<file path="config.mk">
export PLATFORM = ihp-sg13g2
export DESIGN_NAME = avalon_msg_guard_flat
export DESIGN_NICKNAME = d
export VERILOG_FILES = /design/src/rtl/general_pack.sv /design/src/rtl/avalon_st_if.sv /design/src/rtl/avalon_st_skid_buffer.sv /design/src/rtl/avalon_msg_guard.sv /design/src/flat_wrapper.sv
export SDC_FILE = /design/constraint.sdc
export NUM_CORES = 1
export LEC_CHECK = 0
export BUFFER_PORTS_ARGS = -buffer_cell sg13g2_buf_2
export CAP_MARGIN = 20
export CORE_UTILIZATION = 35
export DETAILED_ROUTE_END_ITERATION = 10
export PLACE_DENSITY_LB_ADDON = 0.15
export SLEW_MARGIN = 20
export SYNTH_ARGS = -nofsm -noshare
export SYNTH_HDL_FRONTEND = slang
export SYNTH_SLANG_ARGS = --single-unit
export TNS_END_PERCENT = 20
</file>
<file path="constraint.sdc">
create_clock -name clk -period 6.6 [get_ports clk]
set_input_delay 0.99 -clock clk [delete_from_list [all_inputs] [get_ports clk]]
set_output_delay 0.99 -clock clk [all_outputs]
set_load 0.01 [all_outputs]
</file>
<file path="src/rtl/general_pack.sv">
// Shared helpers and types for the Avalon-ST message path.
// msg_sm_t lives here so that monitors can decode the guard's state.
package general_pack;

    // Returns ceil(log2(n)), with a minimum of 1 bit.
    function automatic int log2up_func(input int n);
        int r;
        r = 1;
        while ((1 << r) < n) r = r + 1;
        return r;
    endfunction

    typedef enum logic [1:0] {
        BETWEEN_MSG,
        IN_MSG,
        DISCARD
    } msg_sm_t;

endpackage

</file>
<file path="src/rtl/avalon_st_if.sv">
// Avalon-ST beat bundle (valid/rdy/sop/eop/data/empty).
// A beat transfers on a posedge where valid & rdy are both 1. While valid=1 and rdy=0,
// the master holds valid and all beat fields stable. rdy may be asserted with valid low.
interface avalon_st_if
    import general_pack::*;
#(
    parameter int DATA_WIDTH_IN_BYTES = 16
);
    localparam int EMPTY_W = log2up_func(DATA_WIDTH_IN_BYTES);

    logic                             valid;
    logic                             rdy;
    logic                             sop;
    logic                             eop;
    logic [8*DATA_WIDTH_IN_BYTES-1:0] data;
    logic [EMPTY_W-1:0]               empty;

    modport master (output valid, sop, eop, data, empty, input rdy);
    modport slave  (input valid, sop, eop, data, empty, output rdy);
endinterface

</file>
<file path="src/rtl/avalon_st_skid_buffer.sv">
// Two-entry register slice for avalon_st_if. Both the output beat and the input rdy are
// registered, so there is no combinational path from out_msg.rdy to in_msg.rdy.
module avalon_st_skid_buffer
    import general_pack::*;
#(
    parameter int DATA_WIDTH_IN_BYTES = 16
) (
    input logic        clk,
    input logic        rst,
    avalon_st_if.slave  in_msg,
    avalon_st_if.master out_msg
);
    localparam int EMPTY_W = log2up_func(DATA_WIDTH_IN_BYTES);
    localparam int BEAT_W  = 2 + EMPTY_W + 8 * DATA_WIDTH_IN_BYTES;

    logic [BEAT_W-1:0] in_beat;
    logic [BEAT_W-1:0] out_beat;
    logic [BEAT_W-1:0] skid_beat;
    logic              out_valid;
    logic              skid_valid;
    logic              in_rdy;
    logic              push;
    logic              out_free;

    assign in_beat  = {in_msg.sop, in_msg.eop, in_msg.empty, in_msg.data};
    assign push     = in_msg.valid & in_rdy;
    assign out_free = ~out_valid | out_msg.rdy;

    // in_rdy tracks !skid_valid one cycle ahead, so a push never meets an occupied skid.
    always_ff @(posedge clk or posedge rst) begin
        if (rst) begin
            out_valid  <= 1'b0;
            skid_valid <= 1'b0;
            in_rdy     <= 1'b0;
            out_beat   <= '0;
            skid_beat  <= '0;
        end else begin
            in_rdy <= ~skid_valid;
            if (out_free) begin
                in_rdy <= 1'b1;
                if (skid_valid) begin
                    out_beat   <= skid_beat;
                    out_valid  <= 1'b1;
                    skid_valid <= 1'b0;
                end else begin
                    out_valid <= push;
                    if (push) out_beat <= in_beat;
                end
            end else if (push) begin
                skid_beat  <= in_beat;
                skid_valid <= 1'b1;
                in_rdy     <= 1'b0;
            end
        end
    end

    assign in_msg.rdy    = in_rdy;
    assign out_msg.valid = out_valid;
    assign {out_msg.sop, out_msg.eop, out_msg.empty, out_msg.data} = out_beat;

endmodule

</file>
<file path="src/rtl/avalon_msg_guard.sv">
// Message-framing guard between an untrusted Avalon-ST source and trusted logic:
// drops stray beats/SOPs, truncates over-length messages, zeroes empty bytes on EOP.
module avalon_msg_guard
    import general_pack::*;
#(
    parameter int DATA_WIDTH_IN_BYTES = 16,
    parameter int MAX_MSG_LEN_WORDS   = 64,
    parameter int CNT_WIDTH           = 16
) (
    input  logic                 clk,
    input  logic                 rst,
    avalon_st_if.slave           untrusted_msg,
    avalon_st_if.master          enforced_msg,
    input  logic                 clear_cnt,
    output logic                 missing_sop_indi,
    output logic                 unexpected_sop_indi,
    output logic                 oversize_indi,
    output logic [CNT_WIDTH-1:0] missing_sop_cnt,
    output logic [CNT_WIDTH-1:0] unexpected_sop_cnt,
    output logic [CNT_WIDTH-1:0] oversize_cnt
);
    localparam int DATA_W     = 8 * DATA_WIDTH_IN_BYTES;
    localparam int EMPTY_W    = log2up_func(DATA_WIDTH_IN_BYTES);
    localparam int BEAT_CNT_W = log2up_func(MAX_MSG_LEN_WORDS + 1);
    localparam logic [BEAT_CNT_W-1:0] MAX_BEATS = BEAT_CNT_W'(MAX_MSG_LEN_WORDS);

    avalon_st_if #(.DATA_WIDTH_IN_BYTES(DATA_WIDTH_IN_BYTES)) cleaned_msg ();

    msg_sm_t                 msg_state;
    msg_sm_t                 state_nxt;
    logic [BEAT_CNT_W-1:0]   beat_cnt;
    logic [BEAT_CNT_W-1:0]   cnt_nxt;
    logic                    accept;
    logic                    fwd;
    logic                    out_eop;
    logic [EMPTY_W-1:0]      out_empty;
    logic [DATA_W-1:0]       out_data;
    logic                    ev_missing;
    logic                    ev_unexp;
    logic                    ev_over;

    assign untrusted_msg.rdy = cleaned_msg.rdy;
    assign accept            = untrusted_msg.valid & cleaned_msg.rdy;

    always_comb begin
        state_nxt  = msg_state;
        cnt_nxt    = beat_cnt;
        fwd        = 1'b0;
        out_eop    = untrusted_msg.eop;
        ev_missing = 1'b0;
        ev_unexp   = 1'b0;
        ev_over    = 1'b0;
        if (accept) begin
            case (msg_state)
                BETWEEN_MSG: begin
                    if (untrusted_msg.sop) begin
                        fwd       = 1'b1;
                        cnt_nxt   = BEAT_CNT_W'(1);
                        state_nxt = untrusted_msg.eop ? BETWEEN_MSG : IN_MSG;
                    end else begin
                        ev_missing = 1'b1;
                    end
                end
                IN_MSG: begin
                    if (untrusted_msg.sop) begin
                        ev_unexp = 1'b1;
                    end else begin
                        fwd     = 1'b1;
                        cnt_nxt = beat_cnt + 1'b1;
                        if (untrusted_msg.eop) state_nxt = BETWEEN_MSG;
                    end
                end
                DISCARD: begin
                    if (untrusted_msg.eop) state_nxt = BETWEEN_MSG;
                end
                default: state_nxt = BETWEEN_MSG;
            endcase
        end
        // An EOP that lands exactly on the limit is a normal end, not a truncation.
        if (fwd && !untrusted_msg.eop && MAX_MSG_LEN_WORDS != 0 && cnt_nxt == MAX_BEATS) begin
            out_eop   = 1'b1;
            ev_over   = 1'b1;
            state_nxt = DISCARD;
        end
        out_empty = untrusted_msg.eop ? untrusted_msg.empty : '0;
        out_data  = untrusted_msg.data;
        for (int i = 0; i < DATA_WIDTH_IN_BYTES; i++) begin
            if (i < int'(out_empty)) out_data[8*i +: 8] = 8'h00;
        end
    end

    assign cleaned_msg.valid = fwd;
    assign cleaned_msg.sop   = (msg_state == BETWEEN_MSG);
    assign cleaned_msg.eop   = out_eop;
    assign cleaned_msg.empty = out_empty;
    assign cleaned_msg.data  = out_data;

    always_ff @(posedge clk or posedge rst) begin
        if (rst) begin
            msg_state           <= BETWEEN_MSG;
            beat_cnt            <= '0;
            missing_sop_indi    <= 1'b0;
            unexpected_sop_indi <= 1'b0;
            oversize_indi       <= 1'b0;
            missing_sop_cnt     <= '0;
            unexpected_sop_cnt  <= '0;
            oversize_cnt        <= '0;
        end else begin
            msg_state           <= state_nxt;
            beat_cnt            <= cnt_nxt;
            missing_sop_indi    <= ev_missing;
            unexpected_sop_indi <= ev_unexp;
            oversize_indi       <= ev_over;
            // Clear takes priority; counters stick once all ones.
            if (clear_cnt) begin
                missing_sop_cnt    <= '0;
                unexpected_sop_cnt <= '0;
                oversize_cnt       <= '0;
            end else begin
                if (ev_missing && missing_sop_cnt != '1) missing_sop_cnt <= missing_sop_cnt + 1'b1;
                if (ev_unexp && unexpected_sop_cnt != '1) unexpected_sop_cnt <= unexpected_sop_cnt + 1'b1;
                if (ev_over && oversize_cnt != '1) oversize_cnt <= oversize_cnt + 1'b1;
            end
        end
    end

    avalon_st_skid_buffer #(.DATA_WIDTH_IN_BYTES(DATA_WIDTH_IN_BYTES)) u_skid (
        .clk     (clk),
        .rst     (rst),
        .in_msg  (cleaned_msg),
        .out_msg (enforced_msg)
    );

endmodule

</file>
<file path="src/flat_wrapper.sv">
// flat-port wrapper written by rule: the top's interface ports become plain ports
module avalon_msg_guard_flat import general_pack::*;
#(
    parameter int DATA_WIDTH_IN_BYTES = 16,
    parameter int MAX_MSG_LEN_WORDS   = 64,
    parameter int CNT_WIDTH           = 16
)
  (clk, rst, clear_cnt, missing_sop_indi, unexpected_sop_indi, oversize_indi, missing_sop_cnt, unexpected_sop_cnt, oversize_cnt, untrusted_msg_valid, untrusted_msg_sop, untrusted_msg_eop, untrusted_msg_data, untrusted_msg_empty, untrusted_msg_rdy, enforced_msg_valid, enforced_msg_sop, enforced_msg_eop, enforced_msg_data, enforced_msg_empty, enforced_msg_rdy);
  avalon_st_if #(.DATA_WIDTH_IN_BYTES(DATA_WIDTH_IN_BYTES)) untrusted_msg_i ();
  avalon_st_if #(.DATA_WIDTH_IN_BYTES(DATA_WIDTH_IN_BYTES)) enforced_msg_i ();
  input  logic clk;
  input  logic rst;
  input  logic clear_cnt;
  output logic missing_sop_indi;
  output logic unexpected_sop_indi;
  output logic oversize_indi;
  output logic [CNT_WIDTH-1:0] missing_sop_cnt;
  output logic [CNT_WIDTH-1:0] unexpected_sop_cnt;
  output logic [CNT_WIDTH-1:0] oversize_cnt;
  input wire logic [$bits(untrusted_msg_i.valid)-1:0] untrusted_msg_valid;
  input wire logic [$bits(untrusted_msg_i.sop)-1:0] untrusted_msg_sop;
  input wire logic [$bits(untrusted_msg_i.eop)-1:0] untrusted_msg_eop;
  input wire logic [$bits(untrusted_msg_i.data)-1:0] untrusted_msg_data;
  input wire logic [$bits(untrusted_msg_i.empty)-1:0] untrusted_msg_empty;
  output wire logic [$bits(untrusted_msg_i.rdy)-1:0] untrusted_msg_rdy;
  output wire logic [$bits(enforced_msg_i.valid)-1:0] enforced_msg_valid;
  output wire logic [$bits(enforced_msg_i.sop)-1:0] enforced_msg_sop;
  output wire logic [$bits(enforced_msg_i.eop)-1:0] enforced_msg_eop;
  output wire logic [$bits(enforced_msg_i.data)-1:0] enforced_msg_data;
  output wire logic [$bits(enforced_msg_i.empty)-1:0] enforced_msg_empty;
  input wire logic [$bits(enforced_msg_i.rdy)-1:0] enforced_msg_rdy;
  assign untrusted_msg_i.valid = untrusted_msg_valid;
  assign untrusted_msg_i.sop = untrusted_msg_sop;
  assign untrusted_msg_i.eop = untrusted_msg_eop;
  assign untrusted_msg_i.data = untrusted_msg_data;
  assign untrusted_msg_i.empty = untrusted_msg_empty;
  assign untrusted_msg_rdy = untrusted_msg_i.rdy;
  assign enforced_msg_valid = enforced_msg_i.valid;
  assign enforced_msg_sop = enforced_msg_i.sop;
  assign enforced_msg_eop = enforced_msg_i.eop;
  assign enforced_msg_data = enforced_msg_i.data;
  assign enforced_msg_empty = enforced_msg_i.empty;
  assign enforced_msg_i.rdy = enforced_msg_rdy;
  avalon_msg_guard #(.DATA_WIDTH_IN_BYTES(DATA_WIDTH_IN_BYTES), .MAX_MSG_LEN_WORDS(MAX_MSG_LEN_WORDS), .CNT_WIDTH(CNT_WIDTH)) u_core (.clk(clk), .rst(rst), .untrusted_msg(untrusted_msg_i), .enforced_msg(enforced_msg_i), .clear_cnt(clear_cnt), .missing_sop_indi(missing_sop_indi), .unexpected_sop_indi(unexpected_sop_indi), .oversize_indi(oversize_indi), .missing_sop_cnt(missing_sop_cnt), .unexpected_sop_cnt(unexpected_sop_cnt), .oversize_cnt(oversize_cnt));
endmodule
</file>
==> Yosys cells after proc, flatten, opt, wreduce, memory -nomap -nowiden <==
Cells that the tools add are included.
{ "classes": {"div": 0, "shifts": 0, "n_mux": 50, "eq_ne": 8, "magnitude_cmp": 15, "n_reduce_logical": 16, "n_bitwise": 6, "multipliers": 0, "add_sub_neg": 4} }
{ "ops": {"columns": ["op", "count"], "rows": [
  ["two-way mux 134 bit", 2],
  ["two-way mux 8 bit", 15],
  ["two-way mux 16 bit", 6],
  ["adder 16 x 1 -> 16 bit, second input constant", 3],
  ["inequality test 16 bit, second input constant", 3],
  ["less-than comparator 4 bit, first input constant", 7],
  ["two-way mux 7 bit", 3],
  ["less-than comparator 3 x 4 -> 1 bit, first input constant", 4],
  ["two-way mux 1 bit", 15],
  ["one-hot mux 7 bit (2 select lines)", 1],
  ["nonzero test 2 bit", 6],
  ["two-way mux 2 bit", 5],
  ["less-than comparator 1 x 4 -> 1 bit, first input constant", 2],
  ["less-than comparator 2 x 4 -> 1 bit, first input constant", 2],
  ["adder 7 x 1 -> 7 bit, second input constant", 1],
  ["== test 7 bit, second input constant", 1],
  ["one-hot mux 2 bit (3 select lines)", 1],
  ["logical AND 1 bit", 5],
  ["two-way mux 4 bit", 1],
  ["AND reduction 2 bit", 2],
  ["inequality test 3 x 2 -> 1 bit, second input constant", 1],
  ["inequality test 3 bit, second input constant", 1],
  ["inverter 1 bit", 3],
  ["AND reduction 3 bit", 1],
  ["7 further kinds", 8]
]} }
{ "word_totals": {"in_bits": 139, "mem_count": 0, "word_cells": 112, "latchBits": 0, "romBits": 0, "register_bits": 331, "ram_bits": 0} }

==> Longest topological paths before layout <==
Gate-level depths: netlist (run 1).
{ "depth": {"word_depth": 10, "ltp_mapped": 10, "mapped_depth_nobuf": 6} }

==> Cells and area by module <==
Synthesis (run 1) repeated with hierarchy kept, for this count alone.
{ "unflattened": {"cells_unflattened": 1260, "area_unflattened_um2": 29195.4} }
{ "by_module_without_submodules": {"columns": ["mod", "cells_each", "area_per_inst_um2", "n_inst"], "rows": [
  ["avalon_st_skid_buffer", 728, 21640.3, 1],
  ["avalon_msg_guard", 532, 7555.1, 1]
]} }

==> Worst setup path before layout (run 1) <==
Ideal clock, no wire load.
{ "synth_timing": {"kind": "input-to-reg", "startpoint": "in untrusted_msg_sop", "endpoint": "reg u_core.missing_sop_cnt[11]", "setup_time_ns": 0.138, "setup_slack_ns": 4.585, "n_path_buf": 1, "cell_stages": 6, "arrival_time_ns": 1.876, "path_cell_list": "buf_8 > or3_1 > nor4_2 > nor2b_2 > nand3_1 > a221oi_1"} }
{ "synth_via": {"elab_chain_len": 5} }
{ "synth_rtl": {"columns": ["item", "line_no", "source"], "rows": [
  ["from (decl)", "flat_wrapper.sv:21", "input wire logic [$bits(untrusted_msg_i.sop)-1:0] untrusted_msg_sop;"],
  ["two-way mux 1 bit", "avalon_msg_guard.sv:56", "if (untrusted_msg.sop) begin"],
  ["two-way mux 1 bit", "avalon_msg_guard.sv:54", "case (msg_state)"],
  ["two-way mux 1 bit", "avalon_msg_guard.sv:53", "if (accept) begin"],
  ["logical AND 1 bit", "avalon_msg_guard.sv:120", "if (ev_missing && missing_sop_cnt != '1) missing_sop_cnt <= missing_sop_cnt + 1'b1;"],
  ["nonzero test 2 bit (no source line)", null, null],
  ["to (signal assigned)", "avalon_msg_guard.sv:120", null],
  ["to (decl)", "avalon_msg_guard.sv:18", "output logic [CNT_WIDTH-1:0] missing_sop_cnt,"]
]} }
Every way passes these cells.
A chain may end at the register's enable or synchronous reset.

==> Worst setup path in the final report (run 1) <==
{ "layout_timing": {"startpoint": "in untrusted_msg_valid", "endpoint": "reg u_core.u_skid.out_beat[47]"} }
{ "layout_via": {"elab_chain_len": 5} }
{ "layout_rtl": {"columns": ["item", "line_no", "source"], "rows": [
  ["from (decl)", "flat_wrapper.sv:20", "input wire logic [$bits(untrusted_msg_i.valid)-1:0] untrusted_msg_valid;"],
  ["bitwise AND 1 bit", "avalon_msg_guard.sv:43", "assign accept = untrusted_msg.valid & cleaned_msg.rdy;"],
  ["two-way mux 1 bit", "avalon_msg_guard.sv:53", null],
  ["bitwise AND 1 bit", "avalon_st_skid_buffer.sv:26", "assign push = in_msg.valid & in_rdy;"],
  ["nonzero test 2 bit (no source line)", null, null],
  ["AND reduction 2 bit (no source line)", null, null],
  ["to (signal assigned)", "avalon_st_skid_buffer.sv:42", "out_beat <= skid_beat;"],
  ["to (signal assigned)", "avalon_st_skid_buffer.sv:47", "if (push) out_beat <= in_beat;"],
  ["to (decl)", "avalon_st_skid_buffer.sv:17", "logic [BEAT_W-1:0] out_beat;"]
]} }
Every way passes these cells.

==> results of run 1 <==
synth_stat cells:
library cell / n
a21o_1: 5
mux2_1: 87
nand4_1: 20
a22oi_1: 18
nor2_1: 80
dfrbpq_1: 331
and3_1: 6
buf_8: 4
buf_1: 102
nor2b_2: 1
and2_1: 7
nor2b_1: 15
xor2_1: 8
nand3_1: 40
nand2b_1: 8
nand3b_1: 10
nand2_1: 374
xnor2_1: 14
or2_1: 15
or4_1: 3
nor4_2: 3
and4_1: 5
a221oi_1: 2
nor4_1: 9
o21ai_1: 269
buf_2: 31
a21oi_1: 94
nor3_1: 21
inv_1: 39
or3_1: 13
sequential cells by signal, indices dropped and copies added, names as in the netlist:
register / cells
u_core.msg_state: 2
u_core.u_skid.out_msg.valid: 1
u_core.missing_sop_indi: 1
u_core.u_skid.in_msg.rdy: 1
u_core.missing_sop_cnt: 16
u_core.beat_cnt: 7
u_core.oversize_cnt: 16
u_core.u_skid.skid_beat: 134
u_core.u_skid.skid_valid: 1
u_core.u_skid.out_beat: 134
u_core.oversize_indi: 1
u_core.unexpected_sop_indi: 1
u_core.unexpected_sop_cnt: 16
cell families (layout without fill, tap and decap cells):
group | count (synthesis) | in the layout
muxes | 87 | 87
and+or+nand+nor | 630 | 630
AOI/OAI and AO/OA | 388 | 388
DFF | 331 | 331
xor gates and xnor gates | 22 | 22
buffers and inverters | 176 | 615
per-stage QoR:
stage                     hold slack (ps)  cells  setup slack (ps)
after floorplan                       263   1634              2590
after global placement                272   2015              3390
after detailed placement              276   2015              3350
after CTS                             283   2073              3690
after global routing                  293   2073              3520
final                                 280   2073              3710
worst min path at each step:
stage	startpoint	endpoint	slack, ps
final	u_core.u_skid.skid_beat[69]$_DFFE_PP0P_	u_core.u_skid.skid_beat[69]$_DFFE_PP0P_	280
after global routing	u_core.u_skid.skid_beat[28]$_DFFE_PP0P_	u_core.u_skid.skid_beat[28]$_DFFE_PP0P_	290
after CTS	u_core.u_skid.skid_beat[72]$_DFFE_PP0P_	u_core.u_skid.skid_beat[72]$_DFFE_PP0P_	280
after detailed placement	u_core.u_skid.skid_beat[23]$_DFFE_PP0P_	u_core.u_skid.skid_beat[23]$_DFFE_PP0P_	280
after global placement	u_core.u_skid.skid_beat[104]$_DFFE_PP0P_	u_core.u_skid.skid_beat[104]$_DFFE_PP0P_	270
after floorplan	u_core.u_skid.skid_beat[16]$_DFFE_PP0P_	u_core.u_skid.skid_beat[16]$_DFFE_PP0P_	260
per-layer routing:
layer / up-vias / track usage, %
Metal3: 102 / 13.6
Metal4: 0 / 0.0210
Metal5: - / 0
Metal2: 5837 / 19.1
Metal1: 6666 / -
placed cells by master (no fill, tap or decap), types with 38 or more instances in the layout:
| cell | n |
|---|---|
| a21oi_1 | 94 |
| buf_2 | 325 |
| mux2_1 | 87 |
| dfrbpq_1 | 331 |
| inv_1 | 38 |
| o21ai_1 | 269 |
| nand2_1 | 374 |
| nand3_1 | 40 |
| buf_16 | 58 |
| buf_1 | 193 |
| nor2_1 | 80 |
cell type report:
cell class                 count  area [sq um]  share of cell area, %
clock buffer                  58          2630                   7.73
inverter                      39           214                  0.629
multi-input combinational   1127         10600                   31.2
sequential                   331         16200                   47.7
timing repair buffer         518          4350                   12.8
worst max-delay path, delay by kind of cell:
family                 cells  cell delay [ps]
multiplexers               1              190
buffers and inverters      6             1170
AND/OR/NAND/NOR            2              230
AO/OA/AOI/OAI              1              460
power by group through the flow:
stage	registers [uW]	clock network, uW	logic (uW)
6_report	4030	1910	1090
5_1_grt	4100	2000	1220
4_1_cts	4040	1930	1110
3_5_place_dp	4060	0	1100
3_3_place_gp	4050	0	1090
2_1_floorplan	4070	0	550
==> results.cfg, run 1 <==
[detailed_routing]
postRouteWirelength_microns = 63300
drtPass1Iterations = 5
ant_nets = 0
drt-vias-per-instance = 6.08
wl_metal3_microns = 29700
dr_wl_metal4_microns = 798
drc = 0
wl_per_cell_microns = 30.5
drt_iter0_drc = 480
metal2_length_microns = 32800
dr.max_layer_used = Metal4
vias = 12605

[critical_path]
setup.worst_path.start = untrusted_msg_valid
r2r_start = u_core.u_skid.in_msg.rdy$_DFF_PP0_
cpPeakStageDelay_ps = 460
crit_type = in -> reg
worst_setup_path_end_kind = register
cp.required_ps = 6760
startpoint_type = input pin
reg2reg_slack_ps = 4250
cpMostUsedCell = buf_1
endpoint = u_core.u_skid.out_beat[47]$_DFFE_PP0P_
path_cells = buf_2, nand3b_1, nor2_1, o21ai_1, buf_1, buf_1, buf_1, buf_1, buf_1, mux2_1
cp_slowest_cell = o21ai_1
reg2reg_depth = 9
arrival_ps = 3050
reg2reg_to = u_core.u_skid.out_beat[47]$_DFFE_PP0P_
worst-path-max-fanout = 8

[pwr]
power.internal_uw = 5560
leakagePower_uw = 3.03
max-vdd-ir-drop_uv = 3560
p_total_uw = 7020
clkPwrFrac_pct = 27.2
p_sw_share_pct = 20.9
comb_power_share_pct = 15.5
cellPowerDensity_nw_per_um2 = 206
p_seq_share_pct = 57.3
power.switching_uw = 1460

[die]
taps = 0
die_area_sq_um = 102000
die_h_microns = 319
fp.dieW_microns = 319
coreArea_sq_um = 79200
io_pins = 326
start_util_pct = 35.5
rows = 74

[logic_synthesis]
synth-compound-area-share_pct = 12.7
seq_area_frac_synth_pct = 57.6
yosysUniqueCellTypes = 30
synth_xor_area_share_pct = 1.13
synthMuxAreaShare_pct = 5.61
syn_nets = 1773
synth_area_leaders = dfrbpq_1 58%, nand2_1 9.6%, o21ai_1 8.7%
synth_warnings = 1
syn_area_per_cell_sq_um = 17.2
synth-seq-cells = 331
synth_top_area_share_pct = 57.6
synth_area_sq_um = 28200
yosysTopAreaCell = dfrbpq_1
synth_comb_area_leader = simple AND/OR/NAND/NOR gates
synthCells = 1634
synth-simple-area-share_pct = 18.2

[timing]
setup_viol = 0
slew_headroom_pct = 76.6
fin_crit_ps = 2890
drv_fanout = 0
max_slew.worst_pin.slew_ps = 586
skew_ps = 5.30
slew_violations = 0
finalHoldViolCount = 0
fmax_mhz = 346
fin_crit_sh_pct = 43.7
rsz0062_at_grt = false
finalSetupTns_ps = 0

[place]
port_buffers = 325
dp_hpwl_microns = 50600
place_congestion = 0.550
placed_area_sq_um = 31400

[cts]
path_clk_slew_ps = 20
ctsHoldBuffers = 0
cts_tree = done
clk-insertion-delay-late_ps = 280
ctsRootBufferMaster = buf_16
cts-buffers-inserted = 51
postCtsSetupBuffers = 0
numClockSinks = 331
cts_resized = 0
clk_path_buf_depth = 3
h-tree-depth = 3

[grt]
grt_max_degree = 9
first_global_vias = 13406
track_usage_pct = 8.05
grt_first_pass_wirelength_microns = 96200
antenna_found_initial = 0
gr-total-overflow = 0

[layout]
syn_to_final_growth_pct = 20.8
fill_cells = 4822
drive_gt1_share_pct = 18.7
final_util_pct = 43.0
fin_area_sq_um = 34000
antenna-diode-count = 0
final_nets = 2207

[job]
maxCapViolCount = 0

[hold_path]
hp-class = reg -> reg
min_path_cells = 2

[run_status]
status = finished, final reports clean
No activity file was read; power rests on OpenSTA's default activity.
==> run 2: changes to the inputs <==
==> constraint.sdc (replaced) <==
create_clock -name clk -period 2.48 [get_ports clk]
set_input_delay 0.372 -clock clk [delete_from_list [all_inputs] [get_ports clk]]
set_output_delay 0.372 -clock clk [all_outputs]
set_load 0.01 [all_outputs]
==> run 2 against run 1 <==
Cell area rose by 0.87%. Clock skew about the same. Global-route usage up 0.088 points. Worst setup slack got worse by 3000 ps. Utilization grew 0.38 points. Clock-buffer cell count is the same. Sequential power grew to 2.7 times the previous value. Combinational power rose to 2.7 times the previous value. Die area stayed put. Critical endpoint is now u_core.u_skid.out_beat[132]$_DFFE_PP0P_. Highest routed layer unchanged.
==> results.cfg, run 2 (synthesis results as in run 1) <==
[job]
maxCapViolCount = 0

[pwr]
clkPwrFrac_pct = 27.1
power.internal_uw = 14800
comb_power_share_pct = 15.7
p_sw_share_pct = 20.9
max-vdd-ir-drop_uv = 8140
cellPowerDensity_nw_per_um2 = 546
leakagePower_uw = 3.01
power.switching_uw = 3910
p_seq_share_pct = 57.2

[timing]
skew_ps = 5.75
rsz0062_at_grt = false
finalSetupTns_ps = 0
fmax_mhz = 553
slew_headroom_pct = 75.5
finalHoldViolCount = 0
fin_crit_sh_pct = 72.9
max_slew.worst_pin.slew_ps = 616
fin_crit_ps = 1810
slew_violations = 0
drv_fanout = 0
setup_viol = 0

[die]
die_area_sq_um = 102000
taps = 0
io_pins = 326
fp.dieW_microns = 319
start_util_pct = 35.5
rows = 74
die_h_microns = 319
coreArea_sq_um = 79200

[critical_path]
path_depth = 7
r2r_start = u_core.msg_state[1]$_DFFE_PP0P_
path_delay_family = simple AND/OR/NAND/NOR gates
startpoint_type = register
cpPeakStageDelay_ps = 330
worst-path-max-fanout = 8
crit_type = reg -> reg
reg2reg_to = u_core.u_skid.out_beat[132]$_DFFE_PP0P_
cp_slowest_cell = nand3_1
reg2reg_slack_ps = 670
worst_setup_path_end_kind = register
cp.required_ps = 2640
setup.worst_path.start = u_core.msg_state[1]$_DFFE_PP0P_
endpoint = u_core.u_skid.out_beat[132]$_DFFE_PP0P_
arrival_ps = 1970
cpMostUsedCell = buf_1
path_cells = buf_1, nand3b_1, nor3_1, nand3_1, buf_1, a221oi_1, a21o_1
reg2reg_depth = 7
cp_num_buf_inv = 2

[detailed_routing]
wl_per_cell_microns = 30.6
ant_nets = 0
vias = 12649
dr.max_layer_used = Metal4
postRouteWirelength_microns = 64300
drt_iter0_drc = 522
metal2_length_microns = 33400
wl_metal3_microns = 29800
dr_wl_metal4_microns = 1110
drt-vias-per-instance = 6.02
drtPass1Iterations = 4
drc = 0

[cts]
h-tree-depth = 3
postCtsSetupBuffers = 0
ctsHoldBuffers = 0
ctsRootBufferMaster = buf_16
path_clk_slew_ps = 30
cts_resized = 0
clk_path_buf_depth = 3
cts_tree = done
numClockSinks = 331
cts-buffers-inserted = 51
clk-insertion-delay-late_ps = 280

[layout]
reg_top3 = u_core.u_skid.out_beat x134, u_core.u_skid.skid_beat x134
antenna-diode-count = 0
syn_to_final_growth_pct = 21.9
mostFrequentLayoutCells = 374 x nand2_1, 336 x buf_2, 331 x dfrbpq_1
mostFrequentLayoutCell = nand2_1
final_nets = 2234
drive_gt1_share_pct = 19.3
final_util_pct = 43.3

[grt]
antenna_found_initial = 0
grt_max_degree = 9
track_usage_pct = 8.14
grt_first_pass_wirelength_microns = 96800
gr-total-overflow = 0
first_global_vias = 13353

[place]
port_buffers = 325
dp_hpwl_microns = 51300
place_congestion = 0.551

[run_status]
status = finished, final reports clean

[hold_path]
hp-start = untrusted_msg_data[37]
hp-class = in -> reg
run 2: power by group through the flow:
| stage | clock network, uW | logic [uW] | registers [uW] |
|---|---|---|---|
| CTS | 5150 | 3010 | 10700 |
| global placement | 0 | 2960 | 10800 |
| global route | 5350 | 3290 | 10900 |
| floorplan | 0 | 1460 | 10800 |
| detailed placement | 0 | 3010 | 10800 |
| finish | 5080 | 2940 | 10700 |
run 2: metrics by stage:
step | hold slack [ps] | setup WS (ps) | cell area (sq um) | std cells | power (uW)
6_report | 276 | 671 | 34300 | 2100 | 18700
5_1_grt | 220 | 527 | 34300 | 2100 | 19500
4_1_cts | 222 | 691 | 34300 | 2100 | 18900
3_5_place_dp | 276 | 567 | 31700 | 2042 | 13800
3_3_place_gp | 272 | 606 | 31700 | 2042 | 13700
2_1_floorplan | 263 | 462 | 28200 | 1634 | 12200
run 2: tightest hold or removal path, stage by stage:
cell	delay (ps)
buf_2	60
nand2_1	40
o21ai_1	50
run 2: metal layers:
metal   up-vias  GRT usage [%]
Metal5        -              0
Metal4        0              0
Metal3      134           13.6
Metal2     5797           19.5
Metal1     6718              -
run 2: layout make-up:
class                   count  area (sq um)
inverters                  39           218
multi-input cells        1127         10600
fillers                  4858         44900
flip-flops and latches    331         16200
clock buffers              58          2630
repair buffers            545          4640
run 2: how the worst min path moves through the flow:
stage,end,slack [ps],cells after the start
floorplan,u_core.u_skid.skid_beat[16]$_DFFE_PP0P_,260,2
global placement,u_core.u_skid.skid_beat[47]$_DFFE_PP0P_,270,2
detailed placement,u_core.u_skid.skid_beat[103]$_DFFE_PP0P_,280,2
CTS,u_core.u_skid.skid_beat[37]$_DFFE_PP0P_,220,3
global route,u_core.u_skid.skid_beat[37]$_DFFE_PP0P_,220,3
finish,u_core.u_skid.skid_beat[37]$_DFFE_PP0P_,280,3
==> run 3: changes to the inputs <==
==> constraint.sdc (replaced) <==
create_clock -name clk -period 1.6 [get_ports clk]
set_input_delay 0.24 -clock clk [delete_from_list [all_inputs] [get_ports clk]]
set_output_delay 0.24 -clock clk [all_outputs]
set_load 0.01 [all_outputs]
==> run 3 against run 2 <==
Clock-buffer cell count did not move. Fmax rose by 28%. Critical endpoint is now u_core.missing_sop_cnt[8]$_DFFE_PP0P_. Combinational power rose by 58%. Routed wire length rose by 0.72%. Sequential power rose by 55%. Global-route usage rose by 0.11 points. Largest cell class unchanged. Non-clock buffer count rose by 39. Critical path depth did not move. Clock skew fell by 0.83 ps. Worst setup slack got worse by 480 ps. Utilization rose by 0.63 points. Register-to-register slack got worse by 480 ps.
==> results.cfg, run 3 (synthesis results as in run 1) <==
[timing]
slew_violations = 0
rsz0062_at_grt = false
skew_ps = 4.92
max_slew.worst_pin.slew_ps = 336
finalHoldViolCount = 0
fmax_mhz = 710
drv_fanout = 0
fin_crit_ps = 1410
slew_headroom_pct = 86.6
setup_viol = 0
fin_crit_sh_pct = 88.0
finalSetupTns_ps = 0

[grt]
grt_first_pass_wirelength_microns = 98200
antenna_found_initial = 0
gr-total-overflow = 0
first_global_vias = 13655
grt_max_degree = 9
track_usage_pct = 8.25

[critical_path]
worst_setup_path_end_kind = register
worst-path-max-fanout = 7
cp_slowest_cell = dfrbpq_1
reg2reg_to = u_core.missing_sop_cnt[8]$_DFFE_PP0P_
startpoint_type = register
path_cells = nand2_1, buf_1, nor4_2, buf_1, nand3_1, mux2_1, nor2b_1
reg2reg_slack_ps = 190
crit_type = reg -> reg
cpPeakStageDelay_ps = 230
reg2reg_depth = 7
cp.required_ps = 1750
cpMostUsedCell = buf_1
arrival_ps = 1560
r2r_start = u_core.u_skid.in_msg.rdy$_DFF_PP0_

[cts]
cts_tree = done
ctsRootBufferMaster = buf_16
numClockSinks = 331
cts-buffers-inserted = 51
cts_resized = 0
ctsHoldBuffers = 0
clk_path_buf_depth = 3
postCtsSetupBuffers = 0
h-tree-depth = 3
path_clk_slew_ps = 20
clk-insertion-delay-late_ps = 280

[pwr]
max-vdd-ir-drop_uv = 14000
cellPowerDensity_nw_per_um2 = 837
leakagePower_uw = 3.00
p_total_uw = 29200

[layout]
final_util_pct = 44.0
fin_area_sq_um = 34800
antenna-diode-count = 0
mostFrequentLayoutCells = 374 x nand2_1, 350 x buf_2, 331 x dfrbpq_1
multiInputGateArea_sq_um = 10600
drive_gt1_share_pct = 20.1
syn_to_final_growth_pct = 23.6
fill_cells = 4778
instances_no_fill = 2139
mostFrequentLayoutCell = nand2_1
reg_top3 = u_core.u_skid.out_beat x134, u_core.u_skid.skid_beat x134
regArea_sq_um = 16200
final_nets = 2273

[place]
dp.cells = 2081
place_congestion = 0.544
dp_hpwl_microns = 51600
port_buffers = 325
placed_area_sq_um = 32200

[detailed_routing]
drt-vias-per-instance = 5.96
drtPass1Iterations = 4
ant_nets = 0
vias = 12755
drc = 0
metal2_length_microns = 33900
wl_metal3_microns = 30400
drt_iter0_drc = 562
dr_wl_metal4_microns = 507
postRouteWirelength_microns = 64800
wl_per_cell_microns = 30.3

[die]
rows = 74
io_pins = 326
fp.dieW_microns = 319
start_util_pct = 35.5
coreArea_sq_um = 79200
die_area_sq_um = 102000
taps = 0
die_h_microns = 319

[hold_path]
hp-class = in -> reg
hold_end = u_core.oversize_cnt[6]$_DFFE_PP0P_
hp-start = clear_cnt
min_path_cells = 2

[run_status]
status = finished, final reports clean

[job]
maxCapViolCount = 0
==> run 3: area by class of cell <==
cell class	instances	share of cell area (%)
clock buffer	58	7.56
inverter	39	0.646
multi-input combinational	1127	30.5
sequential	331	46.6
timing repair buffer	584	14.7
==> run 3: report_power, final <==
group	switching [uW]	internal [uW]
Sequential	1120	15500
Clock	2610	5260
Combinational	2380	2260
==> run 3: how the worst max path moves through the flow <==
stage                                       start                                         to  slack [ps]
3_3_place_gp                    untrusted_msg_sop      u_core.missing_sop_cnt[8]$_DFFE_PP0P_         140
3_5_place_dp                  untrusted_msg_valid    u_core.u_skid.skid_beat[43]$_DFFE_PP0P_         120
4_1_cts           u_core.msg_state[0]$_DFFE_PP0P_  u_core.unexpected_sop_cnt[12]$_DFFE_PP0P_         180
6_report       u_core.u_skid.in_msg.rdy$_DFF_PP0_      u_core.missing_sop_cnt[8]$_DFFE_PP0P_         190
5_1_grt        u_core.u_skid.in_msg.rdy$_DFF_PP0_    u_core.u_skid.skid_beat[62]$_DFFE_PP0P_          50
2_1_floorplan     u_core.msg_state[1]$_DFFE_PP0P_        u_core.oversize_cnt[11]$_DFFE_PP0P_         330
==> run 3: metrics by stage <==
stage / setup slack [ps] / hold slack, ps
2_1_floorplan: 328 / 263
5_1_grt: 48.5 / 94.6
6_report: 192 / 141
3_5_place_dp: 123 / 275
3_3_place_gp: 141 / 271
4_1_cts: 181 / 87.8
==> run 3: worst max-delay path, delay by kind of cell, from the launching register on <==
kind	cells	cell delay [ps]
flops	1	230
buf+inv	2	320
simple gates	4	590
mux	1	150
==> run 3: layer usage <==
| layer | GRT usage, % | part of all wire (%) | vias up |
|---|---|---|---|
| Metal1 | - | - | 6801 |
| Metal2 | 19.5 | 52 | 5873 |
| Metal3 | 14.0 | 47 | 81 |
| Metal4 | 0.00419 | 0.78 | 0 |
| Metal5 | 0 | 0 | - |
